Note: the PDK is modified. The flow below ran on ASAP7 with modified .lib files, in which the cells' delays, pin capacitances and power were randomly rescaled. The results are therefore not those of the original ASAP7. The other PDK files (.lef, .gds, wire RC) are unchanged.

==> config.mk <==
export PLATFORM = asap7
export DESIGN_NAME = banner_scroller
export DESIGN_NICKNAME = d
export VERILOG_FILES = /design/src/rtl/banner_scroller.sv
export SDC_FILE = /design/constraint.sdc
export NUM_CORES = 1
export LEC_CHECK = 0
export ABC_AREA = 1
export BC_NLDM_LIB_FILES = /design/modified/asap7sc7p5t_AO_RVT_FF_nldm_211120.lib /design/modified/asap7sc7p5t_INVBUF_RVT_FF_nldm_220122.lib /design/modified/asap7sc7p5t_OA_RVT_FF_nldm_211120.lib /design/modified/asap7sc7p5t_SIMPLE_RVT_FF_nldm_211120.lib /design/modified/asap7sc7p5t_SEQ_RVT_FF_nldm_220123.lib
export BUFFER_PORTS_ARGS = -buffer_cell BUFx2_ASAP7_75t_R
export CORE_UTILIZATION = 42
export CORNER = BC
export DETAILED_ROUTE_END_ITERATION = 8
export GPL_TIMING_DRIVEN = 0
export PLACE_DENSITY = 0.65
export SYNTH_ARGS = -nofsm -noshare
export SYNTH_HDL_FRONTEND = slang
export SYNTH_SLANG_ARGS = --single-unit
==> constraint.sdc <==
# times in ps, capacitances in fF
create_clock -name clk -period 900 [get_ports clk]
set_clock_uncertainty 20 [all_clocks]
set_input_delay 90 -clock clk [delete_from_list [all_inputs] [get_ports clk]]
set_output_delay 90 -clock clk [all_outputs]
set_load 2 [all_outputs]
==> src/rtl/banner_scroller.sv <==
// Scrolling column fetcher: walks a DISP_COLS-wide window over the banner ROM,
// hides the ROM's one-cycle address latency and streams columns over valid/ready.
module banner_scroller #(
    parameter int BANNER_LEN = 129,
    parameter int DISP_COLS  = 32,
    parameter int ROW_BITS   = 57,
    parameter int SCROLL_DIV = 1_000_000,
    localparam int IDX_W     = (DISP_COLS > 1) ? $clog2(DISP_COLS) : 1
) (
    input  logic                clk,
    input  logic                rst_n,
    input  logic                enable,
    output logic [7:0]          rom_addr,
    input  logic [ROW_BITS-1:0] rom_data,
    output logic [ROW_BITS-1:0] col_data,
    output logic [IDX_W-1:0]    col_idx,
    output logic                col_valid,
    input  logic                col_ready,
    output logic                frame_done,
    output logic [7:0]          scroll_pos
);

    localparam int TICK_W = (SCROLL_DIV > 2) ? $clog2(SCROLL_DIV) : 1;
    localparam logic [TICK_W-1:0] TICK_LAST = TICK_W'(SCROLL_DIV - 1);
    localparam logic [IDX_W-1:0]  COL_LAST  = IDX_W'(DISP_COLS - 1);
    localparam logic [8:0]        LEN_9     = 9'(BANNER_LEN);
    localparam logic [7:0]        POS_LAST  = 8'(BANNER_LEN - 1);

    typedef enum logic [2:0] {
        IDLE,
        ISSUE,
        WAIT,
        CAPTURE,
        SEND
    } state_t;

    state_t              state_q, state_d;
    logic [IDX_W-1:0]    col_q, col_d;
    logic [7:0]          rom_addr_q, rom_addr_d;
    logic [ROW_BITS-1:0] col_data_q, col_data_d;
    logic [IDX_W-1:0]    col_idx_q, col_idx_d;
    logic                col_valid_q, col_valid_d;
    logic                frame_done_q, frame_done_d;
    logic [7:0]          scroll_pos_q, scroll_pos_d;
    logic [TICK_W-1:0]   tick_q, tick_d;
    logic                step_pending_q, step_pending_d;
    logic                tick_wrap;
    logic [8:0]          addr_sum;

    // Free-running tick divider; only runs while enabled.
    always_comb begin
        tick_d    = tick_q;
        tick_wrap = 1'b0;
        if (!enable) begin
            tick_d = '0;
        end else if (tick_q == TICK_LAST) begin
            tick_d    = '0;
            tick_wrap = 1'b1;
        end else begin
            tick_d = tick_q + 1'b1;
        end
    end

    // NOTE: every signal written here gets a default first, so no path can
    // leave it unassigned and infer a latch.
    always_comb begin
        state_d        = state_q;
        col_d          = col_q;
        rom_addr_d     = rom_addr_q;
        col_data_d     = col_data_q;
        col_idx_d      = col_idx_q;
        col_valid_d    = col_valid_q;
        frame_done_d   = 1'b0;
        scroll_pos_d   = scroll_pos_q;
        step_pending_d = step_pending_q;
        addr_sum       = {1'b0, scroll_pos_q} + 9'(col_q);

        unique case (state_q)
            IDLE: begin
                if (enable) begin
                    col_d = '0;
                    if (step_pending_q) begin
                        scroll_pos_d   = (scroll_pos_q == POS_LAST) ? 8'd0 : scroll_pos_q + 8'd1;
                        step_pending_d = 1'b0;
                    end
                    state_d = ISSUE;
                end
            end
            ISSUE: begin
                rom_addr_d = (addr_sum >= LEN_9) ? 8'(addr_sum - LEN_9) : addr_sum[7:0];
                state_d    = WAIT;
            end
            WAIT: begin
                state_d = CAPTURE;
            end
            CAPTURE: begin
                col_data_d  = rom_data;
                col_idx_d   = col_q;
                col_valid_d = 1'b1;
                state_d     = SEND;
            end
            SEND: begin
                if (col_valid_q && col_ready) begin
                    col_valid_d = 1'b0;
                    if (col_q == COL_LAST) begin
                        frame_done_d = 1'b1;
                        state_d      = IDLE;
                    end else begin
                        col_d   = col_q + 1'b1;
                        state_d = ISSUE;
                    end
                end
            end
            default: begin
                state_d = IDLE;
            end
        endcase

        // A tick landing on the cycle a step is applied re-arms the request.
        if (tick_wrap) begin
            step_pending_d = 1'b1;
        end
    end

    // NOTE: sequential state uses non-blocking assignments so every register
    // samples the pre-edge values, independent of statement order.
    always_ff @(posedge clk or negedge rst_n) begin
        if (!rst_n) begin
            state_q        <= IDLE;
            col_q          <= '0;
            rom_addr_q     <= '0;
            col_data_q     <= '0;
            col_idx_q      <= '0;
            col_valid_q    <= 1'b0;
            frame_done_q   <= 1'b0;
            scroll_pos_q   <= '0;
            tick_q         <= '0;
            step_pending_q <= 1'b0;
        end else begin
            state_q        <= state_d;
            col_q          <= col_d;
            rom_addr_q     <= rom_addr_d;
            col_data_q     <= col_data_d;
            col_idx_q      <= col_idx_d;
            col_valid_q    <= col_valid_d;
            frame_done_q   <= frame_done_d;
            scroll_pos_q   <= scroll_pos_d;
            tick_q         <= tick_d;
            step_pending_q <= step_pending_d;
        end
    end

    assign rom_addr   = rom_addr_q;
    assign col_data   = col_data_q;
    assign col_idx    = col_idx_q;
    assign col_valid  = col_valid_q;
    assign frame_done = frame_done_q;
    assign scroll_pos = scroll_pos_q;

endmodule
==> asap7_excerpts/config.mk <==
# From asap7/config.mk (excerpt)
# The design's config.mk overrides what is set with ?=.
export DONT_USE_CELLS          = *x1p*_ASAP7* *xp*_ASAP7*
export DONT_USE_CELLS          += SDF* ICG*
export IO_PLACER_H             ?= M4
export IO_PLACER_V             ?= M5
export PLACE_DENSITY ?= 0.60
export MIN_ROUTING_LAYER       ?= M2
export MIN_CLK_ROUTING_LAYER   ?= M4
export MAX_ROUTING_LAYER       ?= M7
==> asap7_excerpts/tech.lef <==
# From asap7/lef/asap7_tech_1x_201209.lef (excerpt)
LAYER M1
  TYPE ROUTING ;
  DIRECTION VERTICAL ;
  PITCH 0.036 ;
  WIDTH 0.018 ;
END M1
LAYER M2
  TYPE ROUTING ;
  DIRECTION HORIZONTAL ;
  WIDTH 0.018 ;
  PITCH 0.045 0.036 ;
END M2
LAYER M3
  TYPE ROUTING ;
  DIRECTION VERTICAL ;
  PITCH 0.036 ;
  WIDTH 0.018 ;
END M3
LAYER M4
  TYPE ROUTING ;
  DIRECTION HORIZONTAL ;
  PITCH 0.048 ;
  WIDTH 0.024 ;
END M4
LAYER M5
  TYPE ROUTING ;
  DIRECTION VERTICAL ;
  PITCH 0.048 ;
  WIDTH 0.024 ;
END M5
LAYER M6
  TYPE ROUTING ;
  DIRECTION HORIZONTAL ;
  PITCH 0.064 ;
  WIDTH 0.032 ;
END M6
LAYER M7
  TYPE ROUTING ;
  DIRECTION VERTICAL ;
  PITCH 0.064 ;
  WIDTH 0.032 ;
  TYPE ROUTING ;
  DIRECTION VERTICAL ;
END M7
# From asap7/lef/asap7sc7p5t_28_R_1x_220121a.lef (excerpt)
SITE asap7sc7p5t
  CLASS CORE ;
  SIZE 0.054 BY 0.270 ;
END asap7sc7p5t
==> asap7_excerpts/setRC.tcl <==
# From asap7/setRC.tcl (excerpt)
# kohm/um and fF/um, for estimates until the routed wires are extracted.
set_layer_rc -layer M2 -resistance 4.62311E-02 -capacitance 1.84542E-01
set_layer_rc -layer M3 -resistance 3.63251E-02 -capacitance 1.53955E-01
set_layer_rc -layer M4 -resistance 2.03083E-02 -capacitance 1.89434E-01
set_layer_rc -layer M5 -resistance 1.93005E-02 -capacitance 1.71593E-01
set_layer_rc -layer M6 -resistance 1.18619E-02 -capacitance 1.76146E-01
set_layer_rc -layer M7 -resistance 1.25311E-02 -capacitance 1.47030E-01
set_wire_rc -signal -resistance 3.23151E-02 -capacitance 1.73323E-01
set_wire_rc -clock -resistance 5.13971E-02 -capacitance 1.44549E-01
==> asap7_excerpts/modified/cells.lib <==
/* Modified .lib (not the original ASAP7 values) */
/* An excerpt, not the whole library; the values are the modified ones that the flow read. It holds,
   for a selection of cell families, the type with the most total area after synthesis of run 1. It
   also covers part of the worst setup path after synthesis of run 1. Delay tables are given for
   some arcs of that path, cut to the rows and columns near its slews and loads. Of an arc's
   conditions, only those that set its delay on the path are kept. The other tables are samples, cut
   to their first index points. All files have the units and conditions of the first. Everything
   else is left out. */
/* /design/modified/asap7sc7p5t_AO_RVT_FF_nldm_211120.lib (modified) */
library (asap7sc7p5t_AO_RVT_FF_nldm_211120) {
  delay_model : table_lookup;
  capacitive_load_unit (1,ff);
  leakage_power_unit : "1pW";
  time_unit : "1ps";
  voltage_unit : "1V";
  nom_voltage : 0.77;
  lu_table_template (delay_template_7x7_x1) {
    variable_1 : input_net_transition;
    variable_2 : total_output_net_capacitance;
  }
  power_lut_template (power_template_7x7_x1) {
    variable_1 : input_transition_time;
    variable_2 : total_output_net_capacitance;
  }
  cell (AO21x1_ASAP7_75t_R) {
    area : 0.08748;
    leakage_power () {
      value : 135.325;
    }
    pin (Y) {
      direction : output;
      function : "(A1 * A2) + (B)";
      internal_power () {
        related_pin : "B";
        when : "(!A1 * !A2)";
        rise_power (power_template_7x7_x1) {
          index_1 ("5, 10");
          index_2 ("0.72, 1.44, 2.88");
          values ( \
            "0.0834572, 0.0873834, 0.0907883", \
            "0.0794499, 0.0826807, 0.0862049" \
          );
        }
      }
    }
    pin (A1) {
      direction : input;
      capacitance : 0.868011;
    }
    pin (A2) {
      direction : input;
      capacitance : 0.887842;
    }
    pin (B) {
      direction : input;
      capacitance : 0.888248;
    }
  }
  cell (AOI21x1_ASAP7_75t_R) {
    area : 0.11664;
    pin (Y) {
      direction : output;
      function : "(!A1 * !B) + (!A2 * !B)";
      timing () {
        related_pin : "B";
        timing_sense : negative_unate;
        timing_type : combinational;
        when : "(A1 * !A2)";
        cell_fall (delay_template_7x7_x1) {
          index_1 ("10, 20");
          index_2 ("0.72, 1.44, 2.88");
          values ( \
            "7.07262, 8.85303, 11.7614", \
            "8.91293, 11.2199, 14.896" \
          );
        }
      }
    }
    pin (A1) {
      direction : input;
      capacitance : 1.73571;
    }
    pin (A2) {
      direction : input;
      capacitance : 1.52568;
    }
    pin (B) {
      direction : input;
      capacitance : 1.73827;
    }
  }
}
/* /design/modified/asap7sc7p5t_INVBUF_RVT_FF_nldm_220122.lib (modified) */
library (asap7sc7p5t_INVBUF_RVT_FF_nldm_211120) {
  lu_table_template (delay_template_7x7_x1) {
    variable_1 : input_net_transition;
    variable_2 : total_output_net_capacitance;
  }
  cell (BUFx2_ASAP7_75t_R) {
    area : 0.0729;
    leakage_power () {
      value : 95.6765;
    }
    pin (Y) {
      direction : output;
      function : "A";
    }
    pin (A) {
      direction : input;
      capacitance : 0.83094;
    }
  }
  cell (BUFx6f_ASAP7_75t_R) {
    area : 0.1458;
    pin (Y) {
      direction : output;
      function : "A";
      timing () {
        related_pin : "A";
        timing_sense : positive_unate;
        timing_type : combinational;
        cell_rise (delay_template_7x7_x1) {
          index_1 ("20, 40");
          index_2 ("5.76, 11.52, 23.04, 46.08");
          values ( \
            "21.5901, 25.3044, 32.195, 45.4619", \
            "26.0619, 29.8693, 36.7575, 50.088" \
          );
        }
      }
    }
    pin (A) {
      direction : input;
      capacitance : 1.91975;
    }
  }
  cell (INVx1_ASAP7_75t_R) {
    area : 0.04374;
    leakage_power () {
      value : 32.29;
    }
    pin (Y) {
      direction : output;
      function : "!A";
      timing () {
        related_pin : "A";
        timing_sense : negative_unate;
        timing_type : combinational;
        cell_fall (delay_template_7x7_x1) {
          index_1 ("20, 40, 80, 160");
          index_2 ("0.72, 1.44, 2.88, 5.76, 11.52");
          values ( \
            "8.03671, 10.973, 15.5076, 22.9491, 37.1902", \
            "10.0991, 14.058, 20.1898, 29.4299, 44.1795", \
            "12.5346, 17.847, 25.9427, 38.4771, 57.2778", \
            "15.1673, 22.2533, 33.1159, 49.5112, 74.9935" \
          );
        }
      }
    }
    pin (A) {
      direction : input;
      capacitance : 0.834134;
    }
  }
}
/* /design/modified/asap7sc7p5t_OA_RVT_FF_nldm_211120.lib (modified) */
library (asap7sc7p5t_OA_RVT_FF_nldm_211120) {
  lu_table_template (delay_template_7x7_x1) {
    variable_1 : input_net_transition;
    variable_2 : total_output_net_capacitance;
  }
  cell (OAI21x1_ASAP7_75t_R) {
    area : 0.11664;
    leakage_power () {
      value : 131.867;
    }
    pin (Y) {
      direction : output;
      function : "(!A1 * !A2) + (!B)";
      timing () {
        related_pin : "A1";
        timing_sense : negative_unate;
        timing_type : combinational;
        cell_rise (delay_template_7x7_x1) {
          index_1 ("10, 20");
          index_2 ("0.72, 1.44, 2.88");
          values ( \
            "12.8726, 15.5317, 20.7745", \
            "16.4151, 19.704, 25.3201" \
          );
        }
      }
    }
    pin (A1) {
      direction : input;
      capacitance : 1.2516;
    }
    pin (A2) {
      direction : input;
      capacitance : 1.08971;
    }
    pin (B) {
      direction : input;
      capacitance : 1.39268;
    }
  }
}
/* /design/modified/asap7sc7p5t_SIMPLE_RVT_FF_nldm_211120.lib (modified) */
library (asap7sc7p5t_SIMPLE_RVT_FF_nldm_250407) {
  lu_table_template (delay_template_7x7) {
    variable_1 : input_net_transition;
    variable_2 : total_output_net_capacitance;
  }
  power_lut_template (power_template_7x7) {
    variable_1 : input_transition_time;
    variable_2 : total_output_net_capacitance;
  }
  cell (AND3x1_ASAP7_75t_R) {
    area : 0.08748;
    cell_leakage_power : 67.0616;
    leakage_power () {
      value : 67.0616;
    }
    pin (Y) {
      direction : output;
      function : "(A * B * C)";
      timing () {
        related_pin : "A";
        timing_sense : positive_unate;
        timing_type : combinational;
        cell_rise (delay_template_7x7) {
          index_1 ("5, 10, 20");
          index_2 ("0.72, 1.44");
          values ( \
            "28.7016, 33.3663", \
            "30.9897, 35.6285", \
            "35.5254, 40.1885" \
          );
        }
      }
    }
    pin (A) {
      direction : input;
      capacitance : 0.947317;
    }
    pin (B) {
      direction : input;
      capacitance : 0.888048;
    }
    pin (C) {
      direction : input;
      capacitance : 0.935855;
    }
  }
  cell (FAx1_ASAP7_75t_R) {
    area : 0.20412;
    cell_leakage_power : 152.702;
    leakage_power () {
      value : 152.702;
    }
    pin (CON) {
      direction : output;
      function : "(!A * !B) + (!A * !CI) + (!B * !CI)";
    }
    pin (SN) {
      direction : output;
      function : "(A * B * !CI) + (A * !B * CI) + (!A * B * CI) + (!A * !B * !CI)";
      timing () {
        related_pin : "CON";
        timing_sense : negative_unate;
        timing_type : combinational_rise;
        when : "(!A * !B * CI)";
        cell_rise (delay_template_7x7) {
          index_1 ("40, 80, 160");
          index_2 ("2.88, 5.76, 11.52");
          values ( \
            "45.4167, 64.0096, 99.6216", \
            "59.9775, 84.0114, 121.748", \
            "79.5755, 111.605, 161.087" \
          );
        }
      }
    }
    pin (A) {
      direction : input;
      capacitance : 2.04328;
    }
    pin (B) {
      direction : input;
      capacitance : 2.24198;
    }
    pin (CI) {
      direction : input;
      capacitance : 1.65129;
    }
  }
  cell (NAND2x1_ASAP7_75t_R) {
    area : 0.08748;
    cell_leakage_power : 133.632;
    leakage_power () {
      value : 133.632;
    }
    pin (Y) {
      direction : output;
      function : "(!A) + (!B)";
      timing () {
        related_pin : "A";
        timing_sense : negative_unate;
        timing_type : combinational;
        cell_rise (delay_template_7x7) {
          index_1 ("5, 10, 20");
          index_2 ("1.44, 2.88");
          values ( \
            "10.2451, 14.3318", \
            "11.9786, 16.0931", \
            "15.4254, 19.7022" \
          );
        }
      }
    }
    pin (A) {
      direction : input;
      capacitance : 1.14372;
    }
    pin (B) {
      direction : input;
      capacitance : 1.14538;
    }
  }
  cell (NOR2x1_ASAP7_75t_R) {
    area : 0.08748;
    cell_leakage_power : 69.2681;
    leakage_power () {
      value : 69.2681;
    }
    pin (Y) {
      direction : output;
      function : "(!A * !B)";
      timing () {
        related_pin : "A";
        timing_sense : negative_unate;
        timing_type : combinational;
        cell_rise (delay_template_7x7) {
          index_1 ("5, 10, 20");
          index_2 ("0.72, 1.44, 2.88");
          values ( \
            "7.61952, 9.74092, 13.8901", \
            "8.98815, 11.1773, 15.3472", \
            "10.7514, 13.3614, 17.9949" \
          );
        }
      }
      internal_power () {
        related_pin : "B";
        rise_power (power_template_7x7) {
          index_1 ("5, 10, 20");
          index_2 ("0.72, 1.44");
          values ( \
            "0.431255, 0.441221", \
            "0.420174, 0.428439", \
            "0.418216, 0.42241" \
          );
        }
      }
    }
    pin (A) {
      direction : input;
      capacitance : 1.52522;
    }
    pin (B) {
      direction : input;
      capacitance : 1.54587;
    }
  }
  cell (OR4x1_ASAP7_75t_R) {
    area : 0.10206;
    cell_leakage_power : 86.0455;
    leakage_power () {
      value : 86.0455;
    }
    pin (Y) {
      direction : output;
      function : "(A) + (B) + (C) + (D)";
      timing () {
        related_pin : "A";
        timing_sense : positive_unate;
        timing_type : combinational;
        cell_rise (delay_template_7x7) {
          index_1 ("5, 10");
          index_2 ("0.72, 1.44, 2.88");
          values ( \
            "13.996, 16.8859, 22.3055", \
            "15.9958, 18.8891, 24.3246" \
          );
        }
      }
    }
    pin (A) {
      direction : input;
      capacitance : 0.873717;
    }
    pin (B) {
      direction : input;
      capacitance : 0.816148;
    }
    pin (C) {
      direction : input;
      capacitance : 0.814404;
    }
    pin (D) {
      direction : input;
      capacitance : 0.838489;
    }
  }
  cell (TIEHIx1_ASAP7_75t_R) {
    area : 0.04374;
    cell_leakage_power : 1.28862;
    leakage_power () {
      value : 1.28862;
    }
    pin (H) {
      direction : output;
      function : "1";
    }
  }
  cell (XOR2x2_ASAP7_75t_R) {
    area : 0.16038;
    cell_leakage_power : 290.205;
    leakage_power () {
      value : 290.205;
    }
    pin (Y) {
      direction : output;
      function : "(A * !B) + (!A * B)";
      timing () {
        related_pin : "A";
        timing_sense : non_unate;
        timing_type : combinational;
        cell_rise (delay_template_7x7) {
          index_1 ("5, 10");
          index_2 ("1.44, 2.88");
          values ( \
            "44.36, 49.3247", \
            "47.1778, 52.1504" \
          );
        }
      }
    }
    pin (A) {
      direction : input;
      capacitance : 1.05558;
    }
    pin (B) {
      direction : input;
      capacitance : 1.14664;
    }
  }
}
/* /design/modified/asap7sc7p5t_SEQ_RVT_FF_nldm_220123.lib (modified) */
library (asap7sc7p5t_SEQ_RVT_FF_nldm_220123) {
  lu_table_template (delay_template_7x7) {
    variable_1 : input_net_transition;
    variable_2 : total_output_net_capacitance;
  }
  power_lut_template (passive_power_template_7x1) {
    variable_1 : input_transition_time;
  }
  cell (DFFASRHQNx1_ASAP7_75t_R) {
    area : 0.37908;
    leakage_power () {
      value : 255.499;
    }
    pin (QN) {
      direction : output;
      function : "IQN";
      timing () {
        related_pin : "CLK";
        timing_sense : non_unate;
        timing_type : rising_edge;
        cell_rise (delay_template_7x7) {
          index_1 ("5, 10");
          index_2 ("5.76, 11.52");
          values ( \
            "91.8128, 118.812", \
            "94.3154, 121.375" \
          );
        }
      }
    }
    pin (CLK) {
      direction : input;
      capacitance : 0.49812;
      internal_power () {
        when : "(!D * !RESETN * !SETN * !QN)";
        rise_power (passive_power_template_7x1) {
          index_1 ("5, 10");
          values ( \
            "0.26091, 0.257135" \
          );
        }
      }
    }
    pin (D) {
      direction : input;
      capacitance : 0.617195;
    }
    pin (RESETN) {
      direction : input;
      capacitance : 0.79488;
    }
    pin (SETN) {
      direction : input;
      capacitance : 1.15282;
    }
    ff (IQN,IQNN) {
      clear : "!SETN";
      clocked_on : "CLK";
      next_state : "!D";
      preset : "!RESETN";
    }
  }
}
The following results are with the modified .lib, not the original.
### Cells and area after synthesis of run 1, for the excerpt's cell types

Cells by type:

| cell type | number | total area (um^2) |
|---|---|---|
| DFFASRHQNx1 | 109 | 41.320 |
| NOR2x1 | 98 | 8.573 |
| AO21x1 | 79 | 6.911 |
| NAND2x1 | 60 | 5.249 |
| INVx1 | 119 | 5.205 |
| AOI21x1 | 14 | 1.633 |
| XOR2x2 | 10 | 1.604 |
| AND3x1 | 12 | 1.050 |
| BUFx2 | 14 | 1.021 |
| OAI21x1 | 6 | 0.700 |
| OR4x1 | 6 | 0.612 |
| BUFx6f | 3 | 0.437 |
| FAx1 | 1 | 0.204 |
| TIEHIx1 | 1 | 0.044 |
| other types (21) | 101 | 13.312 |
| all cells | 633 | 87.874 |

### Worst setup path after synthesis of run 1, arc by arc

OpenSTA, ideal clock, no wires.

| start of the path | value |
|---|---|
| path kind | register to register |
| clock arrival at the launching flip-flop | 0.0 ps |

Arc by arc:

| cell type | arc | edges | input slew (ps) | output load (fF) | arc delay (ps) |
|---|---|---|---|---|---|
| DFFASRHQNx1 | CLK -> QN | rise -> rise | 0.0 | 6.50 | 92.8 |
| INVx2 | A -> Y | rise -> fall | 78.8 | 4.75 | 22.4 |
| NAND2x2 | B -> Y | fall -> rise | 29.3 | 4.79 | 19.2 |
| FAx1 | CI -> CON | rise -> fall | 23.1 | 5.15 | 55.9 |
| FAx1 | CON -> SN | fall -> rise | 113.8 | 3.69 | 76.0 |
| INVx1 | A -> Y | rise -> fall | 134.4 | 3.92 | 36.3 |
| NAND3x1 | B -> Y | fall -> rise | 48.4 | 0.83 | 21.5 |
| INVx1 | A -> Y | rise -> fall | 21.6 | 1.11 | 9.8 |
| NAND2x1 | A -> Y | fall -> rise | 11.7 | 1.74 | 13.4 |
| AOI21x1 | B -> Y | rise -> fall | 17.6 | 1.15 | 9.8 |
| NAND2x1 | B -> Y | fall -> rise | 17.0 | 1.14 | 11.4 |
| NAND2x1 | B -> Y | rise -> fall | 15.1 | 1.24 | 8.8 |
| OAI21x1 | A1 -> Y | fall -> rise | 13.0 | 1.92 | 18.6 |
| BUFx6f | A -> Y | rise -> rise | 25.5 | 12.96 | 27.4 |
| NAND2x2 | A -> Y | rise -> fall | 21.3 | 6.87 | 15.0 |
| NAND2x1 | B -> Y | fall -> rise | 27.8 | 1.50 | 15.4 |
| NAND3x1 | A -> Y | rise -> fall | 17.6 | 2.36 | 12.5 |
| NAND2x2 | B -> Y | fall -> rise | 19.1 | 0.62 | 8.8 |

| end of the path | value |
|---|---|
| arrival time | 475.0 ps |
| data required time | 855.2 ps |
| setup slack | 380.2 ps |

The following results are with the modified .lib, not the original.
==> PnR_summary.wiki, run 1 <==
{| class="wikitable"
! Metric !! Value
|-
| Area fraction of the dominant cell type after synthesis || 0.470
|-
| Top cell family by delay on the critical path || adder cells
|-
| Growth of design area from synthesis to finish || 28.4%
|-
| Signal arrival time at the worst endpoint || about 590 ps
|-
| Post-route ant nets || 0
|-
| Number of buffers added for setup after CTS || 0
|-
| Hold crit path type || input pin to flop
|-
| M3 Track Usage GR || 0.137
|-
| Normalized max-slew margin || 0.518
|-
| Finished Cell Area || 113 um2
|-
| Share of cells above drive strength 1 || 0.319
|-
| HPWL after detailed placement || around 1300 um
|-
| Required time of the critical path || just over 900 ps
|-
| Share of synthesized registers carrying an async set or reset || 1.00
|-
| Critical path peak fanout || 10
|-
| Worst path depth || 16
|-
| Clock edge transition at the registers on the reported setup and hold paths || 32 ps
|-
| M2 Usage GRT || 0.198
|-
| Reported leakage power || 83.1 nW
|-
| Slowest cell on crit path || FAx1_ASAP7_75t_R
|-
| Top-level I/O count || 141
|-
| Residual overflow from global routing || 0
|-
| Maximum single-stage delay on the critical path || 144 ps
|-
| Startpoint type of the worst setup path || flop
|-
| Startpoint of the worst register-to-register path || col_q[0]
|-
| Final core utilization || 0.547
|-
| Wire length of the first global-routing pass || 2680 um
|-
| Yosys warnings || 1
|-
| Number of antenna cells inserted || 0
|-
| Maximum buffer depth of the clock tree || 2
|-
| Post-Syn Area || 87.9 um2
|-
| Depth of the worst hold-timing path || 2
|-
| Library cell with the largest summed area after synthesis || DFFASRHQNx1_ASAP7_75t_R
|-
| Synth Instances || ~630
|-
| WHS || 4.66 ps
|-
| Die W || 16.5 um
|-
| Count of clock tree sinks || 109
|-
| Via count normalized by instance count || between 5 and 6
|-
| Global-route usage over all layers || 0.0762
|-
| Number of rows created at floorplan || 53
|-
| M4 usage in global routing || 0.0181
|-
| Total count of max-transition violations in the final report || 0
|-
| Worst-Margin Slew || 154 ps
|-
| Die area || 271 um2
|-
| Unrepaired setup endpoints after global routing || no
|-
| Top cells by area, synth || DFFASRHQNx1_ASAP7_75t_R (47%), NOR2x1_ASAP7_75t_R (9.8%), AO21x1_ASAP7_75t_R (7.9%)
|-
| Number of DRC violations after detailed routing || 0
|-
| Cells along the critical path || INVx2, NAND2x2, FAx1, INVx1, NAND3x1, INVx1, NAND2x1, AOI21x1, NAND2x1, NAND2x1, OAI21x1, BUFx6f, NAND2x2, NAND2x1, NAND3x1, NAND2x2
|-
| Vias in the first global route || 5,538
|-
| Worst R2R Path Depth || 16
|-
| Crit path buf inv count || 4
|-
| Cell Pwr Density || ~1800 nW/um2
|-
| Net count of the finished layout || 1,005
|-
| Count of TritonRoute iterations in the first routing pass || 4
|-
| Post-layout minimum cycle time || around 570 ps
|-
| DR WL M4 || between 150 and 200 um
|-
| Number of hold-slack violations in the final timing report || 0
|-
| Detailed Route WL || 1710 um
|-
| Hold Startpoint || rom_data[45]
|-
| Maximum frequency from static timing analysis || 1770 MHz
|-
| Die Y || 16.5 um
|-
| Sum of routed wire segments on M2 || roughly 710 um
|-
| Setup violators final || 0
|-
| Fin Setup TNS || 0 ps
|-
| Maximum ir drop on the vdd rail || around 0.00083 V
|-
| Flip-flop and latch count after synthesis || ~110
|-
| Mean routed wirelength per cell || 1.62 um
|-
| Result of the run || finished, final reports clean
|-
| Initial DRC count || 88
|-
| TritonCTS clock tree || built
|-
| Period utilisation layout || 0.628
|-
| Port Buffer Count || 140
|-
| Maximum number of pins on one net before global-route repair || 50
|-
| Most frequently used flop master after synthesis || DFFASRHQNx1_ASAP7_75t_R
|-
| Type of the worst setup path || flop to flop
|-
| M3 layer wire length in the routed design || 765 um
|-
| Crit. Startpoint || col_q[0]
|-
| Part of the Yosys area used for sequential elements || 0.470
|-
| Initial core utilization || 0.426
|-
| H-tree levels || 3
|-
| Number of maximum-capacitance violations || 0
|-
| Number of different library cells in the post-synthesis netlist || 35
|-
| GRT Max-Usage Layer || M2
|-
| Top cell by count, worst path || NAND2x1_ASAP7_75t_R
|-
| Clock latency of the later-clocked register in the worst-skew pair || 70 ps
|-
| RePlAce Congestion || 0.535
|-
| Synth Area per Inst || roughly 0.14 um2
|-
| Total placed instance area || 107 um2
|-
| Total number of vias || 6,131
|-
| TritonCTS buffer count || 9
|-
| Commonest cells post-synth || INVx1_ASAP7_75t_R (119), DFFASRHQNx1_ASAP7_75t_R (109), NOR2x1_ASAP7_75t_R (98)
|-
| Floorplan Core Area || 206 um2
|-
| Most instantiated library cell after synthesis || INVx1_ASAP7_75t_R
|-
| Clock root buffer || BUFx4_ASAP7_75t_R
|-
| CP endpoint kind || flop
|}
power by group:
| part | switching, mW | total [mW] | internal, mW |
|---|---|---|---|
| Sequential | 0.000963 | 0.0805 | 0.0795 |
| Clock | 0.0739 | 0.0943 | 0.0204 |
| Combinational | 0.0170 | 0.0237 | 0.00660 |
| Total | 0.0919 | 0.198 | 0.107 |
repair_timing:
item | CTS | global route
resized for setup | 0 | 0
endpoints found under the setup margin | 0 | 0
hold endpoints to repair | 28 | 34
hold buffers | 15 | 34
final cells by class:
cell class | count | area [um2]
Sequential cell | 109 | 41.3
Clock inverter | 6 | 1.22
Clock buffer | 10 | 1.24
Inverter | 132 | 6.15
Tap cell | 106 | 3.09
Buffer | 19 | 1.66
Timing Repair Buffer | 191 | 14.7
Tie cell | 109 | 4.77
Multi-Input combinational cell | 372 | 38.7
Fill cell | 1198 | 93.5
per-layer routing:
metal  share of wire  vias up
M7                 0        -
M6                 0        0
M5             0.044        0
M4             0.091       77
M3              0.45      270
M2              0.42     3351
M1                 -     2433
worst paths after layout:
path	slack, ps	to
max in group asynchronous	754	col_data[29]
min in group asynchronous	17	scroll_pos[4]
worst max-delay path	335	rom_addr[0]
worst min-delay path	5	col_data[45]
worst min register to register	52	step_pending_q
worst max register to register	335	rom_addr[0]
cell usage in the layout, fill, tap and decap left out, drive strengths merged:
cell / synthesis / layout
BUF: 19 / 220
INV: 132 / 135
DFFASRHQN: 109 / 109
TIEHI: 1 / 109
NOR2: 105 / 105
NAND2: 87 / 87
AO21: 79 / 79
NAND3: 24 / 24
AOI21: 14 / 14
AND3: 12 / 12
XOR2: 10 / 10
AND2: 7 / 7
OR4: 6 / 6
OAI21: 6 / 6
OA21: 5 / 5
AND4: 4 / 4
OR5: 3 / 3
XNOR2: 3 / 3
CKINVDC: 0 / 3
OR2: 2 / 2
NOR3: 1 / 1
AO22: 1 / 1
OR3: 1 / 1
AO32: 1 / 1
FA: 1 / 1
kinds of logic (layout without fill, tap and decap cells):
kind of cell / count (synthesis) / in the layout / share of synthesized area
and+or+nand+nor: 252 / 252 / 0.300
adders and majority gates: 1 / 1 / 0.00232
DFF: 109 / 109 / 0.470
other: 1 / 109 / 0.000498
AOI/OAI and AO/OA: 106 / 106 / 0.114
buffers and inverters: 151 / 358 / 0.0889
xor gates and xnor gates: 13 / 13 / 0.0237
flip-flops by register name, indices dropped and copies added (netlist names):
name	flops
col_data	57
col_idx	5
col_q	5
col_valid	1
frame_done	1
rom_addr	8
scroll_pos	8
state_q	3
step_pending_q	1
tick_q	20
per-stage QoR:
step	total power, mW	setup WS (ps)	std cells
after floorplan	0.0938	380	741
after detailed placement	0.103	342	989
after global routing	0.208	315	1054
after CTS	0.199	334	1020
after global placement	0.102	347	987
final	0.198	335	1054
Note: power is estimated with default switching activity, not from simulation.
==> inputs of run 2 (changes only) <==
- PLACE_DENSITY: 0.65 -> 0.67
- clock period: 900 -> 510 ps (I/O delays scaled with it)
The following results are with the modified .lib, not the original.
==> run 2 against run 1 <==
Net effect:
- worst hold slack gained 6.2 ps
- register-to-register slack lost 290 ps
- power grew 78%
- routed wire length grew 7.7%
- clock power grew 69%
- via count grew 9.3%
- first-iteration DRC count grew 17%
==> PnR_summary.wiki, run 2 (synthesized netlist as in run 1, its figures left out) <==
{| class="wikitable"
! Metric !! Value
|-
| Initial DRC count || 103 (was 88)
|-
| Number of DRC violations after detailed routing || 0 (unchanged)
|-
| Period utilisation layout || 0.909 (was 0.628)
|-
| Number of maximum-capacitance violations || 0 (unchanged)
|-
| Floorplan Core Area || 206 um2 (unchanged)
|-
| Share of cells above drive strength 1 || 0.404 (was 0.319)
|-
| Maximum number of pins on one net before global-route repair || 43 (was 50)
|-
| Post-layout minimum cycle time || 464 ps (was 565 ps)
|-
| M4 usage in global routing || 0.0203 (was 0.0181)
|-
| Hold crit path type || input pin to flop (unchanged)
|-
| Post-route ant nets || 0 (unchanged)
|-
| Number of rows created at floorplan || 53 (unchanged)
|-
| Number of hold-slack violations in the final timing report || 0 (unchanged)
|-
| Number of antenna cells inserted || 0 (unchanged)
|-
| GRT Max-Usage Layer || M2 (unchanged)
|-
| M3 Track Usage GR || 0.166 (was 0.137)
|-
| Total number of vias || 6,700 (was 6,131)
|-
| H-tree levels || 3 (unchanged)
|-
| Die Y || 16.5 um (unchanged)
|-
| Net count of the finished layout || 1,140 (was 1,005)
|-
| Post-route setup slack || 46.3 ps (was 335 ps)
|-
| Vias in the first global route || 6,353 (was 5,538)
|-
| Count of TritonRoute iterations in the first routing pass || 3 (was 4)
|-
| Setup violators final || 0 (unchanged)
|-
| Reg-to-reg slack, setup || 46 ps (was 335 ps)
|-
| Depth of the worst hold-timing path || 5 (was 2)
|-
| RePlAce Congestion || 0.532 (was 0.535)
|-
| Cell Pwr Density || 2870 nW/um2 (was 1760 nW/um2)
|-
| Critical path peak fanout || 10 (unchanged)
|-
| TritonCTS buffer count || 9 (unchanged)
|-
| Die area || 271 um2 (unchanged)
|-
| Wire length of the first global-routing pass || 2980 um (was 2680 um)
|-
| Count of clock tree sinks || 109 (unchanged)
|-
| Cells along the critical path || FAx1, INVx1, NAND3x1, INVx1, NAND2x1, AOI21x1, NAND2x1, NAND2x1, OAI21x1, BUFx6f, NAND2x2, NAND2x1, NAND3x1, NAND2x2 (was INVx2, NAND2x2, FAx1, INVx1, NAND3x1, INVx1, NAND2x1, AOI21x1, NAND2x1, NAND2x1, OAI21x1, BUFx6f, NAND2x2, NAND2x1, NAND3x1, NAND2x2)
|-
| M2 Usage GRT || 0.203 (was 0.198)
|-
| Top cell by count, worst path || NAND2x1_ASAP7_75t_R (unchanged)
|-
| Type of the worst setup path || flop to flop (unchanged)
|-
| Signal arrival time at the worst endpoint || 492 ps (was 594 ps)
|-
| Unrepaired setup endpoints after global routing || no (unchanged)
|-
| Maximum buffer depth of the clock tree || 2 (unchanged)
|-
| Multi-input gate area || 38.7 um2 (unchanged)
|-
| Slowest cell on crit path || DFFASRHQNx1_ASAP7_75t_R (was FAx1_ASAP7_75t_R)
|-
| Mean routed wirelength per cell || 1.55 um (was 1.62 um)
|-
| Most common library cell in the layout ignoring fill and taps || BUFx2_ASAP7_75t_R (unchanged)
|-
| Top cell family by delay on the critical path || flip-flops (was adder cells)
|-
| Required time of the critical path || 539 ps (was 929 ps)
|-
| Result of the run || finished, final reports clean (unchanged)
|-
| TritonCTS clock tree || built (unchanged)
|-
| Hold Startpoint || col_ready (was rom_data[45])
|-
| Total count of max-transition violations in the final report || 0 (unchanged)
|-
| Startpoint of the worst register-to-register path || col_q[1] (was col_q[0])
|-
| Max reg flops || 57 (unchanged)
|-
| Total power after layout || 0.353 mW (was 0.198 mW)
|-
| Residual overflow from global routing || 0 (unchanged)
|-
| CP endpoint kind || flop (unchanged)
|-
| Die W || 16.5 um (unchanged)
|-
| Clock edge transition at the registers on the reported setup and hold paths || 31 ps (was 32 ps)
|-
| Via count normalized by instance count || 5.63 (was 5.82)
|-
| Flip-flop and latch area || 41.3 um2 (unchanged)
|-
| Maximum single-stage delay on the critical path || 113 ps (was 144 ps)
|-
| Total of fill cells in the finished design || 1,084 (was 1,198)
|-
| Worst reg2reg path endpoint || rom_addr[1] (was rom_addr[0])
|-
| Maximum ir drop on the vdd rail || 0.00119 V (was 0.000830 V)
|-
| HPWL after detailed placement || 1320 um (was 1300 um)
|-
| Top-level I/O count || 141 (unchanged)
|-
| Terminating pin of the worst hold path || frame_done (was col_data[45])
|-
| Maximum frequency from static timing analysis || 2160 MHz (was 1770 MHz)
|-
| Worst R2R Path Depth || 14 (was 16)
|-
| Detailed Route WL || 1840 um (was 1710 um)
|-
| Worst-Margin Slew || 119 ps (was 154 ps)
|-
| Clock latency of the later-clocked register in the worst-skew pair || 71 ps (was 70 ps)
|-
| Growth of design area from synthesis to finish || 39.7% (was 28.4%)
|-
| Normalized max-slew margin || 0.628 (was 0.518)
|-
| Clock root buffer || BUFx4_ASAP7_75t_R (unchanged)
|-
| Highest-count cells in the layout ignoring fill and taps || BUFx2_ASAP7_75t_R (333), INVx1_ASAP7_75t_R (119), DFFASRHQNx1_ASAP7_75t_R (109), TIEHIx1_ASAP7_75t_R (109), NOR2x1_ASAP7_75t_R (98) (was BUFx2_ASAP7_75t_R (202), INVx1_ASAP7_75t_R (119), DFFASRHQNx1_ASAP7_75t_R (109), TIEHIx1_ASAP7_75t_R (109), NOR2x1_ASAP7_75t_R (98))
|-
| Initial core utilization || 0.426 (unchanged)
|-
| Crit path buf inv count || 3 (was 4)
|-
| Global-route usage over all layers || 0.0840 (was 0.0762)
|-
| Post-Place Setup Slack || -40.1 ps (was 342 ps)
|-
| Port Buffer Count || 140 (unchanged)
|-
| Reported leakage power || 91.4 nW (was 83.1 nW)
|-
| Startpoint type of the worst setup path || flop (unchanged)
|}
## run 2: cell types whose count changed in the layout (fill, tap and decap cells not counted), sizes merged
cell / before / now
INV: 135 / 134
BUF: 220 / 356
## run 2: where the power goes
part	total (mW)	internal, mW	switching (mW)
combinational	0.0511	0.0164	0.0346
clock	0.159	0.0367	0.123
sequential	0.142	0.140	0.00166
total	0.353	0.193	0.159
## run 2: worst min-delay path, cell delays in order
cell,delay (ps)
BUFx2_ASAP7_75t_R,14
BUFx2_ASAP7_75t_R,19
INVx1_ASAP7_75t_R,7
OR4x1_ASAP7_75t_R,22
NOR2x1_ASAP7_75t_R,13
## run 2: how the worst max path moves through the flow
stage                       end      from  cells after the start  slack [ps]
CTS                 rom_addr[1]  col_q[1]                     14          46
global route        rom_addr[1]  col_q[1]                     14          25
global placement    rom_addr[4]  col_q[0]                     16         -39
floorplan           rom_addr[1]  col_q[0]                     16          -6
finish              rom_addr[1]  col_q[1]                     14          46
detailed placement  rom_addr[4]  col_q[0]                     16         -40
## run 2: stage by stage
step / std cells / cell area (um2) / util / TNS, ps / hold slack, ps
final: 1189 / 123 / 0.595 / 0 / 10.9
after global routing: 1189 / 123 / 0.595 / 0 / 9.65
after CTS: 1189 / 123 / 0.595 / 0 / 8.16
after detailed placement: 989 / 107 / 0.518 / -274 / 30.4
after global placement: 987 / 106 / 0.513 / -267 / 44.9
after floorplan: 741 / 92.6 / - / -31.0 / 3.28
## run 2: cell type report
class | count | area share
flip-flops and latches | 109 | 0.337
multi-input cells | 372 | 0.315
repair buffers | 326 | 0.200
inverters | 132 | 0.0501
tie cells | 109 | 0.0388
well taps | 106 | 0.0252
plain buffers | 19 | 0.0135
clock buffers | 11 | 0.0110
clock inverters | 5 | 0.00903
## run 2: repair_timing
action                                  4_1_cts  5_1_grt
hold buffers                                180        0
gates resized for setup                       0        0
setup buffers                                 4        0
endpoints found under the setup margin        8        0
endpoints found under the hold margin        89        0
## run 2: per-layer routing
metal,up-vias,wire length (um)
M1,2703,-
M2,3521,706
M3,393,859
M4,83,197
M5,0,76
M6,0,0
M7,-,0
==> inputs of run 3 (changes only) <==
- RECOVER_POWER: unset -> 50
The following results are with the modified .lib, not the original.
==> run 3 against run 2 <==
Net effect:
- utilization decreased by 0.40 points
- register-to-register slack about the same
- sequential power about the same
- worst hold slack improved by 0.26 ps
- non-clock buffer count unchanged
- routed wire length is 0.16% lower
- clock power about the same
- highest routed layer unchanged
- sequential cell count unchanged
- combinational power shrank 3%
- critical endpoint unchanged
- largest cell class unchanged
- first-iteration DRC count down 2.9%
- critical path depth is the same
==> PnR_summary.wiki, run 3 (synthesized netlist as in run 1, its figures left out) <==
{| class="wikitable"
! Metric !! Value
|-
| Result of the run || finished, final reports clean (unchanged)
|-
| Maximum ir drop on the vdd rail || 0.00119 V (about the same)
|-
| Maximum buffer depth of the clock tree || 2 (unchanged)
|-
| Count of TritonRoute iterations in the first routing pass || 3 (unchanged)
|-
| Initial core utilization || 0.426 (unchanged)
|-
| Reg-to-reg slack, setup || 46 ps (about the same)
|-
| Hold crit path type || input pin to flop (unchanged)
|-
| Period utilisation layout || 0.910 (was 0.909)
|-
| Initial DRC count || 100 (was 103)
|-
| Cell Pwr Density || 2880 nW/um2 (was 2870 nW/um2)
|-
| Slowest cell on crit path || DFFASRHQNx1_ASAP7_75t_R (unchanged)
|-
| Cells along the critical path || FAx1, INVx1, NAND3x1, INVx1, NAND2x1, AOI21x1, NAND2x1, NAND2x1, OAI21x1, BUFx6f, NAND2x2, NAND2x1, NAND3x1, NAND2x2 (unchanged)
|-
| Via count normalized by instance count || 5.65 (was 5.63)
|-
| Setup violators final || 0 (unchanged)
|-
| Share of total power in sequential cells || 0.405 (was 0.403)
|-
| Top cell by count, worst path || NAND2x1_ASAP7_75t_R (unchanged)
|-
| Top-level I/O count || 141 (unchanged)
|-
| Proportion of total power due to net switching || 0.451 (about the same)
|-
| Resized Gates After CTS || 0 (unchanged)
|-
| Number of DRC violations after detailed routing || 0 (unchanged)
|-
| Share of cells above drive strength 1 || 0.402 (was 0.404)
|-
| RePlAce Congestion || 0.532 (unchanged)
|-
| Total of fill cells in the finished design || 1,092 (was 1,084)
|-
| Maximum frequency from static timing analysis || 2160 MHz (about the same)
|-
| Detailed Route WL || 1840 um (about the same)
|-
| Number of maximum-capacitance violations || 0 (unchanged)
|-
| Clock latency of the later-clocked register in the worst-skew pair || 71 ps (about the same)
|-
| Mean routed wirelength per cell || 1.54 um (was 1.55 um)
|-
| Total count of max-transition violations in the final report || 0 (unchanged)
|-
| Maximum number of pins on one net before global-route repair || 43 (unchanged)
|-
| Total number of vias || 6,715 (was 6,700)
|-
| CP endpoint kind || flop (unchanged)
|-
| Post-route setup slack || 46.0 ps (was 46.3 ps)
|-
| Fin Setup TNS || 0 ps (unchanged)
|-
| Startpoint type of the worst setup path || flop (unchanged)
|-
| Max reg flops || 57 (unchanged)
|-
| Worst-Margin Slew || 189 ps (was 119 ps)
|-
| Startpoint of the worst register-to-register path || col_q[1] (unchanged)
|-
| Total power after layout || 0.351 mW (was 0.353 mW)
|-
| Vias in the first global route || 6,353 (unchanged)
|-
| Part of the total power dissipated in combinational logic || 0.141 (was 0.145)
|-
| Clock root buffer || BUFx4_ASAP7_75t_R (unchanged)
|-
| Highest-count cells in the layout ignoring fill and taps || BUFx2_ASAP7_75t_R (336), INVx1_ASAP7_75t_R (120), DFFASRHQNx1_ASAP7_75t_R (109), TIEHIx1_ASAP7_75t_R (109), NOR2x1_ASAP7_75t_R (98) (was BUFx2_ASAP7_75t_R (333), INVx1_ASAP7_75t_R (119), DFFASRHQNx1_ASAP7_75t_R (109), TIEHIx1_ASAP7_75t_R (109), NOR2x1_ASAP7_75t_R (98))
|-
| TritonCTS clock tree || built (unchanged)
|-
| Crit. Startpoint || col_q[1] (unchanged)
|-
| Normalized max-slew margin || 0.408 (was 0.628)
|-
| Top cell family by delay on the critical path || flip-flops (unchanged)
|-
| Switching power of the nets || 0.158 mW (was 0.159 mW)
|-
| WHS || 11.2 ps (was 10.9 ps)
|-
| Post-layout minimum cycle time || 464 ps (about the same)
|-
| Growth of design area from synthesis to finish || 38.7% (was 39.7%)
|-
| Net count of the finished layout || 1,140 (unchanged)
|-
| Clock network fraction of design power || 0.454 (was 0.452)
|-
| Die area || 271 um2 (unchanged)
|-
| Most common library cell in the layout ignoring fill and taps || BUFx2_ASAP7_75t_R (unchanged)
|-
| Count of clock tree sinks || 109 (unchanged)
|-
| Type of the worst setup path || flop to flop (unchanged)
|-
| H-tree levels || 3 (unchanged)
|-
| Maximum single-stage delay on the critical path || 114 ps (was 113 ps)
|-
| Reported leakage power || 90.3 nW (was 91.4 nW)
|-
| Required time of the critical path || 538 ps (was 539 ps)
|-
| Post-route ant nets || 0 (unchanged)
|-
| Unrepaired setup endpoints after global routing || no (unchanged)
|-
| Number of hold-slack violations in the final timing report || 0 (unchanged)
|-
| Clock edge transition at the registers on the reported setup and hold paths || 31 ps (about the same)
|-
| Internal portion of total power || 0.192 mW (was 0.193 mW)
|-
| HPWL after detailed placement || 1320 um (unchanged)
|-
| Signal arrival time at the worst endpoint || 492 ps (about the same)
|-
| Die Y || 16.5 um (unchanged)
|-
| Number of antenna cells inserted || 0 (unchanged)
|-
| Port Buffer Count || 140 (unchanged)
|-
| Hold Startpoint || col_ready (unchanged)
|-
| Final core utilization || 0.591 (was 0.595)
|-
| Critical path peak fanout || 10 (unchanged)
|-
| Die W || 16.5 um (unchanged)
|-
| Residual overflow from global routing || 0 (unchanged)
|-
| Post-Place Setup Slack || -40.1 ps (unchanged)
|-
| TritonCTS buffer count || 9 (unchanged)
|-
| Number of rows created at floorplan || 53 (unchanged)
|-
| Crit path buf inv count || 3 (unchanged)
|-
| Floorplan Core Area || 206 um2 (unchanged)
|-
| Wire length of the first global-routing pass || 2980 um (unchanged)
|-
| Global-route usage over all layers || 0.0840 (unchanged)
|}
[run 3: cell types whose count changed in the layout (fill, tap and decap cells not counted)]
cell | previous run | this run
BUFx2_ASAP7_75t_R | 333 | 336
BUFx24_ASAP7_75t_R | 2 | 0
BUFx3_ASAP7_75t_R | 6 | 5
INVx1_ASAP7_75t_R | 119 | 120
INVx2_ASAP7_75t_R | 9 | 8
NAND2x1_ASAP7_75t_R | 60 | 61
NAND2x2_ASAP7_75t_R | 27 | 26
[run 3: path summary, 6_finish.rpt]
| path | end | depth (start not counted) |
|---|---|---|
| min | frame_done | 5 |
| max reg2reg | rom_addr[1] | 14 |
| max | rom_addr[1] | 14 |
| min in group asynchronous | scroll_pos[7] | 5 |
| min reg2reg | step_pending_q | 2 |
| max in group asynchronous | col_data[25] | 6 |
[run 3: power by group through the flow]
stage	Clock (mW)	Combinational [mW]	Sequential [mW]
floorplan	0	0.0188	0.147
global placement	0	0.0336	0.147
detailed placement	0	0.0355	0.147
CTS	0.164	0.0505	0.142
global route	0.172	0.0526	0.142
finish	0.159	0.0494	0.142
[run 3: repair_timing]
item                       CTS  global route
hold endpoints to repair    89             0
hold buffers               180             0
setup buffers                4             0
setup endpoints to repair    8             0
[run 3: routing by layer]
metal / GRT usage / up-vias / wire (um)
M7: 0 / - / 0
M1: - / 2703 / -
M2: 0.203 / 3540 / 695
M6: 0 / 0 / 0
M5: 0.0235 / 0 / 75
M4: 0.0203 / 81 / 200
M3: 0.166 / 391 / 865
[run 3: metrics by stage]
step                cell area [um2]  std cells
floorplan                      92.6        741
finish                          122       1189
detailed placement              107        989
CTS                             123       1189
global placement                106        987
global route                    122       1189
[run 3: worst register-to-register path, stage by stage, from the launching register on]
cell and delay (ps):
DFFASRHQNx1_ASAP7_75t_R 114, FAx1_ASAP7_75t_R 103, INVx1_ASAP7_75t_R 34, NAND3x1_ASAP7_75t_R 18, INVx1_ASAP7_75t_R 9, NAND2x1_ASAP7_75t_R 14, AOI21x1_ASAP7_75t_R 10, NAND2x1_ASAP7_75t_R 12
NAND2x1_ASAP7_75t_R 9, OAI21x1_ASAP7_75t_R 18, BUFx6f_ASAP7_75t_R 27, NAND2x2_ASAP7_75t_R 19, NAND2x1_ASAP7_75t_R 17, NAND3x1_ASAP7_75t_R 13, NAND2x2_ASAP7_75t_R 9
[run 3: area by class of cell]
type	instances	area, um2	share of cell area
Inverter	132	6.14	0.0504
Multi-Input combinational cell	372	38.6	0.317
Clock buffer	11	1.36	0.0111
Tap cell	106	3.09	0.0254
Sequential cell	109	41.3	0.339
Tie cell	109	4.77	0.0391
Clock inverter	5	1.11	0.00909
Buffer	19	1.66	0.0136
Timing Repair Buffer	326	23.8	0.195
